[src/rtl/mc_control_ext.sv]
// Multicycle main control FSM for the MIPS datapath.
// Sequences fetch/decode/execute/memory/writeback with memory-ready wait states.
module mc_control_ext #(
   parameter int EXT_OPS   = 1,
   parameter int USE_READY = 1
) (
   input  logic       clk,
   input  logic       reset,
   input  logic [5:0] op,
   input  logic       mem_ready,
   output logic       pc_write,
   output logic       mem_write,
   output logic       mem_read,
   output logic       ir_write,
   output logic       reg_write,
   output logic       alu_src_a,
   output logic       branch,
   output logic       nef,
   output logic       iord,
   output logic [1:0] mem_to_reg,
   output logic [1:0] reg_dst,
   output logic [1:0] alu_src_b,
   output logic [1:0] pc_src,
   output logic [2:0] alu_op,
   output logic       illegal_op,
   output logic [4:0] state_out
);

   localparam logic [4:0] FETCH  = 5'd0;
   localparam logic [4:0] DECODE = 5'd1;
   localparam logic [4:0] MEMADR = 5'd2;
   localparam logic [4:0] MEMRD  = 5'd3;
   localparam logic [4:0] MEMWB  = 5'd4;
   localparam logic [4:0] MEMWR  = 5'd5;
   localparam logic [4:0] EXEC   = 5'd6;
   localparam logic [4:0] ALUWB  = 5'd7;
   localparam logic [4:0] BEQ    = 5'd8;
   localparam logic [4:0] ADDIEX = 5'd9;
   localparam logic [4:0] IWB    = 5'd10;
   localparam logic [4:0] JUMP   = 5'd11;
   localparam logic [4:0] BNE    = 5'd12;
   localparam logic [4:0] ANDIEX = 5'd13;
   localparam logic [4:0] ORIEX  = 5'd14;
   localparam logic [4:0] SLTIEX = 5'd15;
   localparam logic [4:0] JAL    = 5'd16;

   localparam logic EXT = (EXT_OPS != 0);

   logic [4:0] state, next_state, dec_state;
   logic       dec_legal;
   logic       ready;

   // With the handshake disabled, every memory access completes immediately.
   assign ready = (USE_READY != 0) ? mem_ready : 1'b1;

   always_comb begin
      dec_state = FETCH;
      dec_legal = 1'b1;
      case (op)
         6'h00:        dec_state = EXEC;
         6'h23, 6'h2B: dec_state = MEMADR;
         6'h04:        dec_state = BEQ;
         6'h05:        dec_state = BNE;
         6'h08:        dec_state = ADDIEX;
         6'h02:        dec_state = JUMP;
         6'h0C:        begin dec_state = EXT ? ANDIEX : FETCH; dec_legal = EXT; end
         6'h0D:        begin dec_state = EXT ? ORIEX  : FETCH; dec_legal = EXT; end
         6'h0A:        begin dec_state = EXT ? SLTIEX : FETCH; dec_legal = EXT; end
         6'h03:        begin dec_state = EXT ? JAL    : FETCH; dec_legal = EXT; end
         default:      dec_legal = 1'b0;
      endcase
   end

   always_comb begin
      next_state = FETCH;
      case (state)
         FETCH:  next_state = ready ? DECODE : FETCH;
         DECODE: next_state = dec_state;
         MEMADR: next_state = (op == 6'h23) ? MEMRD : MEMWR;
         MEMRD:  next_state = ready ? MEMWB : MEMRD;
         MEMWR:  next_state = ready ? FETCH : MEMWR;
         EXEC:   next_state = ALUWB;
         ADDIEX, ANDIEX, ORIEX, SLTIEX: next_state = IWB;
         default: next_state = FETCH;
      endcase
   end

   always_ff @(posedge clk) begin
      if (reset) state <= FETCH;
      else       state <= next_state;
   end

   always_comb begin
      pc_write   = 1'b0;
      mem_write  = 1'b0;
      mem_read   = 1'b0;
      ir_write   = 1'b0;
      reg_write  = 1'b0;
      alu_src_a  = 1'b0;
      branch     = 1'b0;
      nef        = 1'b0;
      iord       = 1'b0;
      mem_to_reg = 2'b00;
      reg_dst    = 2'b00;
      alu_src_b  = 2'b00;
      pc_src     = 2'b00;
      alu_op     = 3'b000;
      case (state)
         FETCH: begin
            mem_read  = 1'b1;
            alu_src_b = 2'b01;
            ir_write  = ready;
            pc_write  = ready;
         end
         DECODE: alu_src_b = 2'b11;
         MEMADR: begin alu_src_a = 1'b1; alu_src_b = 2'b10; end
         MEMRD:  begin mem_read = 1'b1; iord = 1'b1; end
         MEMWB:  begin reg_write = 1'b1; mem_to_reg = 2'b01; end
         MEMWR:  begin mem_write = 1'b1; iord = 1'b1; end
         EXEC:   begin alu_src_a = 1'b1; alu_op = 3'b010; end
         ALUWB:  begin reg_write = 1'b1; reg_dst = 2'b01; end
         BEQ, BNE: begin
            alu_src_a = 1'b1;
            branch    = 1'b1;
            pc_src    = 2'b01;
            alu_op    = 3'b001;
            nef       = (state == BNE);
         end
         ADDIEX, ANDIEX, ORIEX, SLTIEX: begin
            alu_src_a = 1'b1;
            alu_src_b = 2'b10;
            case (state)
               ANDIEX:  alu_op = 3'b011;
               ORIEX:   alu_op = 3'b100;
               SLTIEX:  alu_op = 3'b101;
               default: alu_op = 3'b000;
            endcase
         end
         IWB:  reg_write = 1'b1;
         JUMP: begin pc_write = 1'b1; pc_src = 2'b10; end
         JAL: begin
            pc_write   = 1'b1;
            pc_src     = 2'b10;
            reg_write  = 1'b1;
            reg_dst    = 2'b10;
            mem_to_reg = 2'b10;
         end
         default: ;
      endcase
   end

   assign illegal_op = (state == DECODE) && !dec_legal;
   assign state_out  = state;

endmodule

[config.mk]
export PLATFORM = ihp-sg13g2
export DESIGN_NAME = mc_control_ext
export DESIGN_NICKNAME = d
export VERILOG_FILES = /design/src/rtl/mc_control_ext.sv
export SDC_FILE = /design/constraint.sdc
export NUM_CORES = 1
export LEC_CHECK = 0
export BUFFER_PORTS_ARGS = -buffer_cell sg13g2_buf_2
export CORE_AREA = 18 18 81 84
export CTS_CLUSTER_SIZE = 8
export DETAILED_ROUTE_END_ITERATION = 16
export DIE_AREA = 0 0 99 102
export PLACE_DENSITY = 0.64
export SETUP_SLACK_MARGIN = 0.05
export SYNTH_ARGS = -nofsm -noshare
export SYNTH_HDL_FRONTEND = slang
export SYNTH_SLANG_ARGS = --single-unit
export TNS_END_PERCENT = 5
[constraint.sdc]
create_clock -name clk -period 1.3 [get_ports clk]
set_input_delay 0.065 -clock clk [delete_from_list [all_inputs] [get_ports clk]]
set_output_delay 0.065 -clock clk [all_outputs]
set_load 0.02 [all_outputs]
==> results of run 1 <==
worst max path at each step:
| stage | from | endpoint | slack, ns | cells after the start |
|---|---|---|---|---|
| after floorplan | state_out[1] | state_out[0] | 0.10 | 6 |
| after CTS | state_out[1] | reg_write | 0.06 | 7 |
| after global placement | state_out[2] | state_out[2] | 0.22 | 6 |
| after detailed placement | state_out[1] | state_out[2] | 0.20 | 6 |
| final | state_out[1] | reg_write | 0.13 | 7 |
| after global routing | state_out[1] | reg_write | 0.04 | 7 |
cell type report:
type	count	area, sq um
Sequential cell	5	249
Tie cell	5	36.3
Timing Repair Buffer	43	386
Inverter	9	49.0
Clock inverter	1	5.44
Clock buffer	3	27.2
Fill cell	276	2340
Multi-Input combinational cell	94	920
layer usage:
layer	GRT usage, %	vias to the layer above	part of all wire [%]
Metal1	-	489	-
Metal2	13.8	403	60
Metal3	6.35	27	36
Metal4	0	0	3.2
Metal5	0	-	0
power breakdown:
group	internal, mW	switching, mW
clock	0.0475	0.0378
sequential	0.212	0.00325
combinational	0.0458	0.0663
total	0.306	0.107
per-stage QoR:
stage,hold WS (ns),std cells,setup WS (ns)
6_report,0.0489,160,0.129
5_1_grt,0.0406,160,0.0433
4_1_cts,0.0474,160,0.0648
3_5_place_dp,0.198,156,0.202
3_3_place_gp,0.204,156,0.224
2_1_floorplan,0.118,121,0.102
cells in the final DEF (no fill, tap or decap), types with 2 or more instances in the layout:
cell,netlist,layout
a21oi_1,6,6
a221oi_1,3,3
a22oi_1,5,5
buf_1,5,5
buf_2,2,40
dfrbpq_1,5,3
dfrbpq_2,0,2
inv_1,9,10
nand2_1,4,4
nand2b_1,7,6
nand3_1,5,5
nand3b_1,2,2
nor2_1,11,11
nor2b_1,8,8
nor3_1,9,8
nor4_1,4,4
o21ai_1,11,11
or2_1,9,9
or3_1,2,2
tiehi,1,5
cell families after synthesis:
| kind of cell | share of synthesized area [%] |
|---|---|
| AND/OR/NAND/NOR | 47.7 |
| XOR/XNOR | 1.13 |
| other | 0.564 |
| AO/OA/AOI/OAI | 21.7 |
| flip-flops | 19.0 |
| buffers and inverters | 9.87 |
==> flow_metrics.env, run 1 <==
export IMPL_slew_headroom_pct=93.3
export IMPL_drc_errors=0
export IMPL_postLayoutCoreUtil_pct=41.7
export IMPL_finalClockSkew_ns=0.000793
export IMPL_cp_slowest_stage_delay_ns=0.19
export IMPL_wl_metal2_mm=2.04
export IMPL_tightest_slew_ns=0.168
export IMPL_drt_iter0_markers=86
export IMPL_netlist_area_sq_um=1290
export IMPL_rows=17
export IMPL_cts_sinks=5
export IMPL_dieArea_sq_um=10100
export IMPL_leakage_nw=151
export IMPL_cts_clk_slew_worst_paths_ns=0.04
export IMPL_largest_reg_flops=5
export IMPL_cts_root_buf="buf_2"
export IMPL_grt_antenna_before_repair=0
export IMPL_worst_path_buf_inv=4
export IMPL_setup_viol_count_final=0
export IMPL_wl_per_cell_um=21.0
export IMPL_yosys_warnings=1
export IMPL_setup_tns_ns=0
export IMPL_dp_hpwl_mm=2.88
export IMPL_dr_pass1_iters=4
export IMPL_start_util_pct=32.1
export IMPL_io_pins=35
export IMPL_critical_path_peak_fanout=8
export IMPL_grt_use_total_pct=4.84
export IMPL_grt_pass1_wl_mm=5.57
export IMPL_ant_nets=0
export IMPL_cp_required_ns=1.24
export IMPL_cts_hold_buffers_added=0
export IMPL_clk_path_buf_depth=2
export IMPL_yosys_area_top_type="dfrbpq_1"
export IMPL_maxSlewViolCount=0
export IMPL_insertion_delay_ns=0.14
export IMPL_fin_nets=170
export IMPL_cap_violations=0
export IMPL_tap_cells=0
export IMPL_placed_cell_area_sq_um=1610
export IMPL_synth_top_cells_by_count="nor2_1 (11), o21ai_1 (11), inv_1 (9), nor3_1 (9), or2_1 (9)"
export IMPL_arrival_ns=1.11
export IMPL_drv_fanout=0
export IMPL_whs_endpoint="state_out[3]"
export IMPL_path_common_cell="buf_2"
export IMPL_cp_slowest_cell="dfrbpq_1"
export IMPL_gr_total_overflow=0
export IMPL_clock_fmax_mhz=854
export IMPL_synth_area_top_cells="dfrbpq_1 (19%), o21ai_1 (7.8%), nor3_1 (6.3%)"
export IMPL_dr_wl_metal3_mm=1.22
export IMPL_vias=919
export IMPL_core_area_sq_um=4010
export IMPL_totalWireLength_mm=3.37
export IMPL_die_w_um=99
export IMPL_grt_pass1_vias=896
export IMPL_via_per_inst=5.74
export IMPL_hold_depth=2
export IMPL_path_delay_family="buffers and inverters"
export IMPL_cts_resized=0
export IMPL_post_synth_top_area_fraction_pct=19.0
export IMPL_cts_inserted_buffers=3
export IMPL_status="completed"
export IMPL_r2r_setup_slack_ns=0.19
export IMPL_hold_viol_final=0
export IMPL_synth_ff_type="dfrbpq_1"
export IMPL_p_total_uw=413
export IMPL_period_needed_ns=1.17
export IMPL_rr_worst_depth=6
export IMPL_cp_cell_sequence="buf_1 -> buf_2 -> nand2b_2 -> inv_1 -> a22oi_1 -> o21ai_1 -> buf_2"
export IMPL_rsz0062_at_grt="true"
export IMPL_reg2reg_from="state_out[1]"
export IMPL_cts_tree="built"
export IMPL_ys_ff_latch=5
export IMPL_r2r_end="state_out[2]"
export IMPL_design_area_sq_um=1670
export IMPL_hp_start="reset"
export IMPL_gp_congestion=0.530
export IMPL_yosysSeqAreaShare_pct=19.0
export IMPL_fin_crit_sh_pct=90.0
export IMPL_routed_wl_metal4_um=108
export IMPL_die_h_um=102
export IMPL_drive_gt1_share_pct=30.6
export IMPL_portBuffers=34
export IMPL_synth_cell_types=28
export IMPL_post_cts_setup_buffer_count=0
export IMPL_antenna_cells=0
export IMPL_min_path_type="in2reg"
export IMPL_grt_max_degree=9
export IMPL_syn_area_per_cell_sq_um=11.0
export IMPL_critPathCaptureType="output pin"
export IMPL_ir_drop_v=0.000857
export IMPL_crit_type="reg2out"
export IMPL_area_growth_pct=30.0
export IMPL_htree_levels=1
export IMPL_power_density_nw_per_um2=247
export IMPL_synth_cells=117
export IMPL_start_kind="flip-flop"
Note: power is estimated with default switching activity, not from simulation.
==> run 2, diff against run 1 <==
- RECOVER_POWER: unset -> 25
==> run 2 against run 1 <==
Flip-flop and latch count is the same. Setup slack better by 0.012 ns. Worst hold slack better by 0.00083 ns. Sequential power hardly changed. Largest cell class unchanged. Highest routed layer unchanged. Die area did not move. Clock skew about the same.
==> flow_metrics.env, run 2 (same netlist as run 1, synthesis figures left out) <==
export IMPL_grt_pass1_wl_mm=5.57
export IMPL_ant_nets=0
export IMPL_htree_levels=1
export IMPL_die_w_um=99
export IMPL_start_kind="flip-flop"
export IMPL_final_cell_mix="buf_2 (35), nor2_1 (11), o21ai_1 (11), inv_1 (10), buf_1 (10)"
export IMPL_rsz0062_at_grt="true"
export IMPL_fin_nets=170
export IMPL_die_h_um=102
export IMPL_ir_drop_v=0.00110
export IMPL_leakage_nw=151
export IMPL_critical_path_peak_fanout=8
export IMPL_path_common_cell="buf_2"
export IMPL_fin_cells=160
export IMPL_status="completed"
export IMPL_antenna_cells=0
export IMPL_cts_clk_slew_worst_paths_ns=0.04
export IMPL_io_pins=35
export IMPL_rr_worst_depth=5
export IMPL_postLayoutCoreUtil_pct=41.2
export IMPL_grt_antenna_before_repair=0
export IMPL_clk_path_buf_depth=2
export IMPL_drv_fanout=0
export IMPL_cap_violations=0
export IMPL_routed_wl_metal4_um=96
export IMPL_grt_max_degree=9
export IMPL_whs_ns=0.0497
export IMPL_hold_viol_final=0
export IMPL_largest_reg_flops=5
export IMPL_grt_pass1_vias=896
export IMPL_place_ws_ns=0.202
export IMPL_hp_start="reset"
export IMPL_crit_path_end="reg_write"
export IMPL_reg2reg_from="state_out[2]"
export IMPL_drc_errors=0
export IMPL_cts_tree="built"
export IMPL_r2r_end="state_out[0]"
export IMPL_gp_congestion=0.530
export IMPL_dr_wl_metal3_mm=1.22
export IMPL_wl_metal2_mm=2.05
export IMPL_layout_cells_most_common="buf_2"
export IMPL_maxSlewViolCount=0
export IMPL_cp_required_ns=1.24
export IMPL_fin_ws_ns=0.141
export IMPL_tightest_slew_ns=0.245
export IMPL_drt_iter0_markers=75
export IMPL_tap_cells=0
export IMPL_gr_total_overflow=0
export IMPL_vias=915
export IMPL_cts_hold_buffers_added=0
export IMPL_dr_pass1_iters=4
export IMPL_portBuffers=34
export IMPL_grt_use_total_pct=4.84
export IMPL_fin_crit_sh_pct=89.1
export IMPL_post_cts_setup_buffer_count=0
export IMPL_rows=17
export IMPL_design_area_sq_um=1650
export IMPL_cp_slowest_cell="dfrbpq_1"
export IMPL_dieArea_sq_um=10100
export IMPL_cts_sinks=5
export IMPL_period_needed_ns=1.16
export IMPL_cts_root_buf="buf_2"
export IMPL_dp_hpwl_mm=2.88
export IMPL_totalWireLength_mm=3.36
export IMPL_via_per_inst=5.72
export IMPL_drive_gt1_share_pct=26.3
export IMPL_start_util_pct=32.1
export IMPL_finalClockSkew_ns=0.000762
export IMPL_critPathCaptureType="output pin"
export IMPL_setup_tns_ns=0
export IMPL_crit_type="reg2out"
export IMPL_insertion_delay_ns=0.14
export IMPL_wl_per_cell_um=21.0
export IMPL_crit_start="state_out[1]"
export IMPL_core_area_sq_um=4010
export IMPL_cp_slowest_stage_delay_ns=0.18
export IMPL_setup_viol_count_final=0
export IMPL_dpl_cell_count=156
export IMPL_placed_cell_area_sq_um=1610
export IMPL_r2r_setup_slack_ns=0.15
export IMPL_power_density_nw_per_um2=249
export IMPL_clock_fmax_mhz=863
export IMPL_arrival_ns=1.09
export IMPL_slew_headroom_pct=90.2
export IMPL_p_total_uw=411
export IMPL_min_path_type="in2reg"
export IMPL_area_growth_pct=28.3
export IMPL_cp_cell_sequence="buf_1 -> buf_2 -> nand2b_2 -> inv_1 -> a22oi_1 -> o21ai_1 -> buf_2"
export IMPL_cts_inserted_buffers=3
==> run 2: cell types whose count changed in the layout (fill, tap and decap cells not counted) <==
cell	change
buf_2	-5
nor4_1	+1
nor4_2	-1
dfrbpq_2	-1
dfrbpq_1	+1
buf_1	+5
==> run 2: final cells by class <==
| cell class | instances | area (sq um) |
|---|---|---|
| Fill cell | 277 | 2360 |
| Multi-Input combinational cell | 94 | 909 |
| Timing Repair Buffer | 43 | 377 |
| Sequential cell | 5 | 247 |
| Inverter | 9 | 49.0 |
| Tie cell | 5 | 36.3 |
| Clock buffer | 3 | 27.2 |
| Clock inverter | 1 | 5.44 |
==> run 2: worst min path at each step <==
stage / to / cells after the start
floorplan: state_out[3] / 1
global placement: state_out[3] / 2
detailed placement: state_out[3] / 2
CTS: state_out[3] / 2
global route: state_out[3] / 2
finish: state_out[3] / 2
==> run 2: repair_timing <==
action,CTS,global route
resized for setup,0,7
setup endpoints to repair,0,5
hold endpoints to repair,0,0
==> run 2: layer usage <==
metal	share of wire [%]	up-vias	track usage (%)
Metal1	-	490	-
Metal2	61	407	13.8
Metal3	36	18	6.35
Metal4	2.9	0	0
Metal5	0	-	0
==> run 2: critical path: cells and delay by family, from the launching register on <==
family                 cells  cell delay (ns)
DFF                        1             0.18
buffers and inverters      4             0.45
AOI/OAI and AO/OA          2             0.17
and+or+nand+nor            1             0.15
==> run 2: where the power goes <==
group	internal [mW]	total, mW	switching, mW
Clock	0.0475	0.0855	0.0379
Combinational	0.0443	0.111	0.0662
Sequential	0.212	0.215	0.00307
==> run 3, diff against run 2 <==
- PLACE_DENSITY: 0.64 -> 0.65
- SLEW_MARGIN: unset -> 20
==> run 3 against run 2 <==
Non-clock buffer count is the same. Cell area shrank 0.77%. Die area is the same. Cell count is the same. Largest cell class unchanged. Setup slack gained 0.014 ns. Fmax grew 1.3%. Via count shrank 1.3%. Combinational power is essentially flat.
==> flow_metrics.env, run 3 (same netlist as run 1, synthesis figures left out) <==
export IMPL_status="completed"
export IMPL_min_path_type="in2reg"
export IMPL_gr_total_overflow=0
export IMPL_fin_crit_sh_pct=88.0
export IMPL_drv_fanout=0
export IMPL_tap_cells=0
export IMPL_portBuffers=34
export IMPL_dp_hpwl_mm=2.88
export IMPL_grt_antenna_before_repair=0
export IMPL_fin_nets=170
export IMPL_ir_drop_v=0.00151
export IMPL_area_growth_pct=27.4
export IMPL_via_per_inst=5.64
export IMPL_cp_required_ns=1.24
export IMPL_dpl_cell_count=156
export IMPL_arrival_ns=1.08
export IMPL_critPathCaptureType="output pin"
export IMPL_finalClockSkew_ns=0.00186
export IMPL_rows=17
export IMPL_whs_ns=0.0546
export IMPL_ant_nets=0
export IMPL_vias=903
export IMPL_critical_path_peak_fanout=8
export IMPL_layout_cells_most_common="buf_2"
export IMPL_rsz0062_at_grt="true"
export IMPL_dr_pass1_iters=4
export IMPL_place_ws_ns=0.201
export IMPL_hold_viol_final=0
export IMPL_crit_type="reg2out"
export IMPL_fillCellCount=289
export IMPL_register_area_sq_um=245
export IMPL_grt_pass1_wl_mm=5.54
export IMPL_period_needed_ns=1.14
export IMPL_cts_tree="built"
export IMPL_io_pins=35
export IMPL_insertion_delay_ns=0.14
export IMPL_fin_cells=160
export IMPL_final_cell_mix="buf_2 (31), buf_1 (15), nor2_1 (11), o21ai_1 (11), inv_1 (10)"
export IMPL_setup_tns_ns=0
export IMPL_cts_hold_buffers_added=0
export IMPL_die_h_um=102
export IMPL_largest_reg_flops=5
export IMPL_fin_ws_ns=0.156
export IMPL_grt_use_total_pct=4.74
export IMPL_drc_errors=0
export IMPL_cts_sinks=5
export IMPL_htree_levels=1
export IMPL_drt_iter0_markers=88
export IMPL_clock_fmax_mhz=874
export IMPL_cts_inserted_buffers=3
export IMPL_wl_per_cell_um=20.7
export IMPL_maxSlewViolCount=0
export IMPL_gp_congestion=0.490
export IMPL_leakage_nw=150
export IMPL_grt_pass1_vias=906
export IMPL_core_area_sq_um=4010
export IMPL_totalWireLength_mm=3.31
export IMPL_start_kind="flip-flop"
export IMPL_clk_path_buf_depth=2
export IMPL_setup_viol_count_final=0
export IMPL_multi_input_area_sq_um=913
export IMPL_dieArea_sq_um=10100
export IMPL_antenna_cells=0
export IMPL_die_w_um=99
export IMPL_slew_headroom_pct=92.1
export IMPL_grt_max_degree=9
export IMPL_cts_clk_slew_worst_paths_ns=0.04
export IMPL_cts_root_buf="buf_2"
export IMPL_start_util_pct=32.1
export IMPL_drive_gt1_share_pct=22.5
export IMPL_power_density_nw_per_um2=249
export IMPL_tightest_slew_ns=0.198
export IMPL_cap_violations=0
[run 3: layout make-up]
cell class              instances  share of cell area [%]
flip-flops and latches          5                    15.0
multi-input cells              94                    55.7
inverters                       9                    2.99
repair buffers                 43                    22.1
clock inverters                 1                   0.332
tie cells                       5                    2.21
clock buffers                   3                    1.66
[run 3: repair_timing]
action	CTS	global route
endpoints found under the setup margin	0	2
setup buffers	0	0
resized for setup	0	1
[run 3: final timing paths]
check	from	end	slack (ns)	cells past startpoint
max	state_out[4]	pc_write	0.16	6
min	reset	state_out[3]	0.05	2
max reg2reg	state_out[2]	state_out[0]	0.20	5
min reg2reg	state_out[4]	state_out[1]	0.48	5
[run 3: worst max-delay path, stage by stage (launching register included)]
cell,delay [ns]
dfrbpq_1,0.20
buf_1,0.15
buf_1,0.18
nand3b_1,0.11
a21oi_1,0.11
or2_1,0.09
buf_2,0.10
[run 3: through the flow]
step	util (%)	total power, mW	area [sq um]
floorplan	-	0.286	1320
finish	40.9	0.408	1640
detailed placement	40.2	0.327	1610
global placement	40.2	0.326	1610
global route	40.9	0.431	1640
CTS	41.0	0.410	1640
[run 3: per-layer routing]
| metal | part of all wire, % | routed length [um] | global-route usage, % | vias to the layer above |
|---|---|---|---|---|
| Metal5 | 0 | 0 | 0 | - |
| Metal4 | 0.85 | 28 | 0 | 0 |
| Metal3 | 38 | 1270 | 6.09 | 8 |
| Metal2 | 61 | 2010 | 13.6 | 404 |
| Metal1 | - | - | - | 491 |
[run 3: power breakdown]
group / internal (mW) / switching (mW)
clock: 0.0475 / 0.0362
combinational: 0.0440 / 0.0646
sequential: 0.212 / 0.00391
total: 0.303 / 0.105
